[src/rtl/iadder_arb_b16.sv]
// Round-robin arbiter sharing one approximate 16-bit adder among NREQ requesters.
// Define IADD_ERR_CHK_EN to add the exact-sum error flag and saturating error counter.
module iadder_B16_6B (
  input  logic [15:0] i_a,
  input  logic [15:0] i_b,
  output logic [15:0] o_sum
);
  logic [5:0] w_s0;
  logic [5:0] w_s1;
  logic [5:0] w_s2;
  logic [5:0] w_s3;
  logic [3:0] w_s4;
  logic       w_unused;

  assign w_s0 = i_a[5:0] + i_b[5:0];
  assign w_s1 = i_a[8:3] + i_b[8:3] + {5'd0, i_a[0]};
  assign w_s2 = i_a[11:6] + i_b[11:6] + {5'd0, i_a[3]};
  assign w_s3 = i_a[14:9] + i_b[14:9] + {5'd0, i_a[6]};
  assign w_s4 = i_a[15:12] + i_b[15:12] + {3'd0, i_a[9]};

  // overlapping windows only contribute their upper bits
  assign w_unused = ^{w_s1[2:0], w_s2[2:0], w_s3[2:0], w_s4[2:0]};

  assign o_sum = {w_s4[3], w_s3[5:3], w_s2[5:3], w_s1[5:3], w_s0};
endmodule

module iadder_arb_b16 #(
  parameter int NREQ = 4,
  parameter int IDW  = 2
) (
  input  logic              CLK,
  input  logic              RST_N,
  input  logic [NREQ-1:0]   REQ_VALID,
  output logic [NREQ-1:0]   REQ_READY,
  input  logic [16*NREQ-1:0] REQ_A,
  input  logic [16*NREQ-1:0] REQ_B,
  output logic              OUT_VALID,
  input  logic              OUT_READY,
  output logic [15:0]       OUT_SUM,
  output logic [IDW-1:0]    OUT_ID,
  output logic              OUT_ERR,
  output logic [15:0]       ERR_CNT
);
  logic [IDW-1:0] r_ptr;
  logic           r_valid;
  logic [15:0]    r_sum;
  logic [IDW-1:0] r_id;

  logic           w_slot_free;
  logic           w_hit;
  logic           w_take;
  logic [IDW-1:0] w_gnt;
  logic [15:0]    w_a;
  logic [15:0]    w_b;
  logic [15:0]    w_sum;
  logic [IDW-1:0] w_ptr_nxt;
  int             w_best;

  assign w_slot_free = !r_valid || OUT_READY;

  // pick the valid requester closest to r_ptr going upward, mod NREQ
  always_comb begin
    int d;
    w_hit  = 1'b0;
    w_best = 0;
    w_gnt  = '0;
    w_a    = '0;
    w_b    = '0;
    d      = 0;
    for (int i = 0; i < NREQ; i++) begin
      d = i - int'(r_ptr);
      if (d < 0) d = d + NREQ;
      if (REQ_VALID[i] && (!w_hit || d < w_best)) begin
        w_hit  = 1'b1;
        w_best = d;
        w_gnt  = IDW'(i);
        w_a    = REQ_A[16*i +: 16];
        w_b    = REQ_B[16*i +: 16];
      end
    end
  end

  assign w_take = w_hit && w_slot_free;

  always_comb begin
    REQ_READY = '0;
    for (int i = 0; i < NREQ; i++) begin
      REQ_READY[i] = w_take && (w_gnt == IDW'(i));
    end
  end

  assign w_ptr_nxt = (w_gnt == IDW'(NREQ - 1)) ? '0 : w_gnt + 1'b1;

  iadder_B16_6B u_add (
    .i_a  (w_a),
    .i_b  (w_b),
    .o_sum(w_sum)
  );

  always_ff @(posedge CLK) begin
    if (!RST_N) begin
      r_valid <= 1'b0;
      r_sum   <= '0;
      r_id    <= '0;
      r_ptr   <= '0;
    end else if (w_slot_free) begin
      r_valid <= w_take;
      if (w_take) begin
        r_sum <= w_sum;
        r_id  <= w_gnt;
        r_ptr <= w_ptr_nxt;
      end
    end
  end

  assign OUT_VALID = r_valid;
  assign OUT_SUM   = r_sum;
  assign OUT_ID    = r_id;

`ifdef IADD_ERR_CHK_EN
  logic [15:0] w_exact;
  logic        r_err;
  logic [15:0] r_cnt;

  assign w_exact = w_a + w_b;

  always_ff @(posedge CLK) begin
    if (!RST_N) begin
      r_err <= 1'b0;
      r_cnt <= '0;
    end else begin
      if (w_take) r_err <= (w_sum != w_exact);
      if (r_valid && OUT_READY && r_err && r_cnt != 16'hFFFF)
        r_cnt <= r_cnt + 16'd1;
    end
  end

  assign OUT_ERR = r_err;
  assign ERR_CNT = r_cnt;
`else
  assign OUT_ERR = 1'b0;
  assign ERR_CNT = 16'd0;
`endif
endmodule

[config.mk]
export PLATFORM = ihp-sg13g2
export DESIGN_NAME = iadder_arb_b16
export DESIGN_NICKNAME = d
export VERILOG_FILES = /design/src/rtl/iadder_arb_b16.sv
export SDC_FILE = /design/constraint.sdc
export NUM_CORES = 1
export LEC_CHECK = 0
export BUFFER_PORTS_ARGS = -buffer_cell sg13g2_buf_2
export CAP_MARGIN = 10
export CORE_ASPECT_RATIO = 0.8
export CORE_UTILIZATION = 40
export CTS_CLUSTER_DIAMETER = 200
export DETAILED_ROUTE_END_ITERATION = 8
export GPL_TIMING_DRIVEN = 1
export PLACE_DENSITY = 0.71
export SLEW_MARGIN = 40
export SYNTH_ARGS = -nofsm -noshare
export SYNTH_HDL_FRONTEND = slang
export SYNTH_HIERARCHICAL = 1
export SYNTH_SLANG_ARGS = --single-unit
[constraint.sdc]
create_clock -name CLK -period 2.54 [get_ports CLK]
set_input_delay 0.127 -clock CLK [delete_from_list [all_inputs] [get_ports CLK]]
set_output_delay 0.127 -clock CLK [all_outputs]
set_load 0.02 [all_outputs]
==> results_dict.tcl, run 1 <==
set metrics [dict create \
    antenna_cells 0 \
    area_delta_synth_final_pct 31.87 \
    cp_max_fo 8 \
    synth-seq-cells 21 \
    tightest_slew_ps 343.3 \
    wirelength_um 15260 \
    vias_per_cell 5.487 \
    syn_area_um2 4964 \
    h-tree-depth 2 \
    power.leakage_nw 347.6 \
    vias 3292 \
    synth.top_cell.area_share 0.2073 \
    coreArea_um2 11700 \
    synth_cell_type_count 31 \
    yosysMostFrequentCell "nand3_1" \
    first_pass_iters 4 \
    gp_congestion 0.6257 \
    ys_seq_area_frac 0.2073 \
    worst_path_largest_cell_delay_ps 280 \
    grt_usage 0.09202 \
    taps 0 \
    rsz0062_at_grt "false" \
    crit_chain "nor2b_2 > o21ai_1 > a21oi_2 > buf_1 > a21oi_1 > a22oi_1 > a21o_1 > a22oi_1 > a221oi_1 > nor3_2 > o21ai_1 > xnor2_1 > mux2_1 > and2_1" \
    path_clk_slew_ps 50 \
    rows 25 \
    die_h_um 134.6 \
    initial_utilization 0.4242 \
    endpoint_kind "flop" \
    hp-class "in -> reg" \
    irDropWorstVdd_mv 4.389 \
    cp_top_family "compound AO/OA/AOI/OAI gates" \
    tritoncts "done" \
    clk_latency_ps 190 \
    grt_pass1_vias 3381 \
    drive_above_1_share 0.3117 \
    pre_cts_ws_ps 157.4 \
    cts.root.buffer_cell "buf_4" \
    nNetsFinal 734 \
    synth.top_cells.by_count "39 x nand3_1, 37 x a22oi_1, 30 x nand2_1, 28 x inv_1" \
    setup_viol 0 \
    syn_inst 396 \
    skew_ps 9.842 \
    worst_ep_required_time_ps 2610 \
    die_x_um 159.6 \
    overflow 0 \
    postCtsSetupRepairBufs 0 \
    grt_max_degree 9 \
    fmax_mhz 439.3 \
    setup_tns_ps 0 \
    slew_headroom 0.8631 \
    hpwl_um 13450 \
    port_buffers 157 \
    cts_resized 0 \
    yosys_warnings 4 \
    cts.sinks 21 \
    drv_cap 0 \
    start_kind "flop" \
    routedWlPerCell_um 25.43 \
    drtIter0Drc 182 \
    crit_buf_inv 1 \
    powerDensity_nw_per_um2 235.2 \
    fin_crit_ps 2277 \
    antenna_found_initial 0 \
    drc_errors 0 \
    ant_nets 0 \
    critical_path.slowest_cell "a22oi_1" \
    worstPathArrival_ps 2350 \
    grt_pass1_wl_um 22330 \
    status "complete, no violations" \
    synth_top_cell_by_area "dfrbpq_1" \
    clk_path_buf_depth 2 \
    cts-buffers-inserted 5 \
    slew_viol_final 0 \
    ios 175 \
    setup_ws_ps 263.4 \
    synth.area.top_cells "dfrbpq_1 21%, a22oi_1 8.1%, nand3_1 7.1%" \
    crit_type "reg -> reg" \
    finalCritPeriodShare 0.8963 \
    finalHoldViolations 0 \
    drv_fanout 0 \
    dieArea_um2 21480 \
    synth_ff_type "dfrbpq_1" \
    syn_area_per_cell_um2 12.54 \
    ctsHoldBuffers 0 \
]
==> metal layers <==
layer | global-route usage | up-vias | wire length, µm
Metal3 | 0.1714 | 74 | 7960
Metal1 | - | 1761 | -
Metal5 | 0 | - | 11
Metal2 | 0.1990 | 1455 | 6917
Metal4 | 0.0006530 | 2 | 366
==> power breakdown <==
group	total (W)	switching, W	internal, W
combinational	0.000797	0.000420	0.000377
sequential	0.000584	0.0000300	0.000554
clock	0.000158	0.0000819	0.0000763
==> placed cells by master (no fill, tap or decap), types with 3 or more instances in the layout <==
cell,count
buf_2,162
nand3_1,39
buf_1,39
a22oi_1,37
inv_1,31
nand2_1,30
o21ai_1,22
a21oi_1,22
and2_1,22
dfrbpq_1,21
tiehi,21
nor2_1,21
xnor2_1,20
tielo,17
mux2_1,16
nand4_1,14
a21oi_2,12
xor2_1,11
a221oi_1,8
buf_4,6
a21o_1,6
nand2b_1,5
nor2b_2,4
or2_1,4
nor2b_1,3
nor3_1,3
==> worst paths after layout <==
| path | slack (ps) | start | end | cells past startpoint |
|---|---|---|---|---|
| max | 260 | r_ptr[0] | OUT_SUM[14] | 14 |
| max reg2reg | 260 | r_ptr[0] | OUT_SUM[14] | 14 |
| min | 170 | RST_N | r_ptr[1] | 3 |
| min reg2reg | 340 | OUT_ID[0] | OUT_ID[0] | 2 |
==> metrics by stage <==
stage	power, W	hold WS, ps	utilization	std cells	instance area (µm²)
after floorplan	0.001158	227.4	-	432	5225
after global placement	0.001360	324.9	0.5467	585	6398
after detailed placement	0.001379	333.0	0.5467	585	6398
after CTS	0.001542	151.8	0.5543	593	6486
after global routing	0.001649	163.1	0.5594	600	6546
final	0.001540	165.4	0.5594	600	6546
==> final cells by class <==
cell class / instances / area [µm²]
tie cells: 38 / 275.8
repair buffers: 202 / 1767
inverters: 28 / 152.4
multi-input cells: 303 / 3233
flip-flops and latches: 21 / 1029
clock inverters: 3 / 16.33
fillers: 739 / 5157
clock buffers: 5 / 72.58
==> tightest hold or removal path, delay by kind of cell <==
kind | cells | cell delay, ps
buffers and inverters | 1 | 90
and+or+nand+nor | 1 | 50
AOI/OAI and AO/OA | 1 | 60
==> registers in the layout (all words and copies together), names as in the netlist <==
name       flops
r_ptr          2
OUT_VALID      1
OUT_SUM       16
OUT_ID         2
==> cell families (layout without fill, tap and decap cells) <==
family | count (synthesis) | count (layout) | share of synthesized area
XOR/XNOR | 31 | 31 | 0.09067
other | 2 | 38 | 0.002925
AO/OA/AOI/OAI | 107 | 107 | 0.2352
buffers and inverters | 70 | 238 | 0.1386
AND/OR/NAND/NOR | 149 | 149 | 0.2669
multiplexers | 16 | 16 | 0.05850
flip-flops | 21 | 21 | 0.2073
Power figures use the tool's default switching activity.
==> run 2: changes to the inputs <==
==> constraint.sdc (replaced) <==
create_clock -name CLK -period 2.54 [get_ports CLK]
set_input_delay 0.381 -clock CLK [delete_from_list [all_inputs] [get_ports CLK]]
set_output_delay 0.381 -clock CLK [all_outputs]
set_load 0.02 [all_outputs]
==> results_dict.tcl, run 2 (same netlist as run 1, synthesis figures left out) <==
set metrics [dict create \
    status "complete, no violations" \
    first_pass_iters 4 \
    initial_utilization 0.4242 \
    cp_max_fo 8 \
    endpoint_kind "flop" \
    antenna_cells 0 \
    setup_viol 0 \
    ctsHoldBuffers 0 \
    drc_errors 0 \
    worstPathArrival_ps 2410 \
    die_h_um 134.6 \
    slew_viol_final 0 \
    drive_above_1_share 0.3230 \
    path_clk_slew_ps 50 \
    irDropWorstVdd_mv 5.605 \
    combPwrFrac 0.524 \
    ant_nets 0 \
    finalHoldViolations 0 \
    taps 0 \
    worstHoldStart "OUT_ID[1]" \
    grt_pass1_wl_um 22810 \
    tightest_slew_ps 394.1 \
    final_cell_mix "167 x buf_2, 39 x nand3_1, 39 x buf_1, 37 x a22oi_1, 31 x inv_1" \
    clk_latency_ps 190 \
    largest_reg_flops 16 \
    fin_hold_ws_ps 338.1 \
    area_delta_synth_final_pct 34.80 \
    coreArea_um2 11700 \
    grt_usage 0.09378 \
    vias 3324 \
    h-tree-depth 2 \
    crit_chain "buf_2 > or2_1 > a221oi_1 > buf_2 > a22oi_1 > a22oi_1 > a21o_1 > a22oi_1 > a221oi_1 > nor3_2 > o21ai_1 > xnor2_1 > mux2_1 > and2_1" \
    powerDensity_nw_per_um2 232.9 \
    port_buffers 157 \
    critPathMostFrequentCell "a22oi_1" \
    power.leakage_nw 345.5 \
    layout_commonest_cell "buf_2" \
    fin_crit_ps 2326 \
    seq_power_share 0.377 \
    grt_pass1_vias 3423 \
    gp_congestion 0.6278 \
    die_x_um 159.6 \
    wirelength_um 15350 \
    skew_ps 5.130 \
    drtIter0Drc 159 \
    drv_cap 0 \
    total_power_w 0.001559 \
    switching_share 0.3434 \
    slew_headroom 0.8428 \
    clkPwrFrac 0.099 \
    p_int_w 0.001023 \
    overflow 0 \
    clk_path_buf_depth 2 \
    setup_tns_ps 0 \
    drv_fanout 0 \
    cts.root.buffer_cell "buf_4" \
    rows 25 \
    dieArea_um2 21480 \
    crit_type "in -> reg" \
    netSwitchingPower_w 0.0005353 \
    critical_path.slowest_cell "a221oi_1" \
    antenna_found_initial 0 \
    worst_path_largest_cell_delay_ps 360 \
    tritoncts "done" \
    fmax_mhz 429.9 \
    routedWlPerCell_um 25.16 \
    start_kind "primary input" \
    r2r_start "r_ptr[1]" \
    finalCritPeriodShare 0.9157 \
    nNetsFinal 744 \
    ios 175 \
    hp-class "reg -> reg" \
    worst_ep_required_time_ps 2620 \
    vias_per_cell 5.449 \
    rsz0062_at_grt "false" \
    cts-buffers-inserted 5 \
    hpwl_um 13560 \
    startpoint "REQ_VALID[1]" \
    grt_max_degree 9 \
    cts.sinks 21 \
]
## run 2: power groups by stage
| stage | clock network [W] | logic [W] | registers [W] |
|---|---|---|---|
| detailed placement | 0 | 0.000809 | 0.000594 |
| global placement | 0 | 0.000791 | 0.000594 |
| floorplan | 0 | 0.000532 | 0.000626 |
| global route | 0.000174 | 0.000900 | 0.000596 |
| CTS | 0.000158 | 0.000811 | 0.000590 |
| finish | 0.000154 | 0.000817 | 0.000588 |
## run 2: timing repair
action,in CTS,in global routing
setup buffers,0,4
setup endpoints to repair,0,1
resized for setup,0,0
## run 2: path summary, 6_finish.rpt
kind | cells past startpoint | slack [ps] | end
worst max register to register | 15 | 220 | OUT_SUM[14]
worst max-delay path | 14 | 210 | OUT_SUM[14]
worst min register to register | 2 | 340 | OUT_ID[1]
worst min-delay path | 2 | 340 | OUT_ID[1]
## run 2: area by class of cell
cell class                 count  area (µm²)
fill                         710        5011
multi-input combinational    303        3233
timing repair buffer         212        1912
sequential                    21        1029
tie                           38       275.8
inverter                      28       152.4
clock buffer                   5       72.58
clock inverter                 3       16.33
## run 2: stage by stage
stage,worst slack (ps),cells,cell area [µm²],util
2_1_floorplan,484.4,432,5225,-
3_3_place_gp,122.0,598,6565,0.5609
3_5_place_dp,18.47,598,6565,0.5609
4_1_cts,201.1,606,6653,0.5685
5_1_grt,11.62,610,6692,0.5718
6_report,214.1,610,6692,0.5718
## run 2: critical path: cells and delay by family
family | cells | cell delay, ps
AOI/OAI and AO/OA | 7 | 1230
xor gates and xnor gates | 1 | 110
buffers and inverters | 2 | 300
muxes | 1 | 110
and+or+nand+nor | 3 | 280
## run 2: metal layers
| metal | routed length [µm] | vias to the layer above | global-route usage |
|---|---|---|---|
| Metal1 | - | 1782 | - |
| Metal2 | 7297 | 1494 | 0.2088 |
| Metal3 | 7827 | 48 | 0.1708 |
| Metal4 | 225 | 0 | 0 |
| Metal5 | 0 | - | 0 |
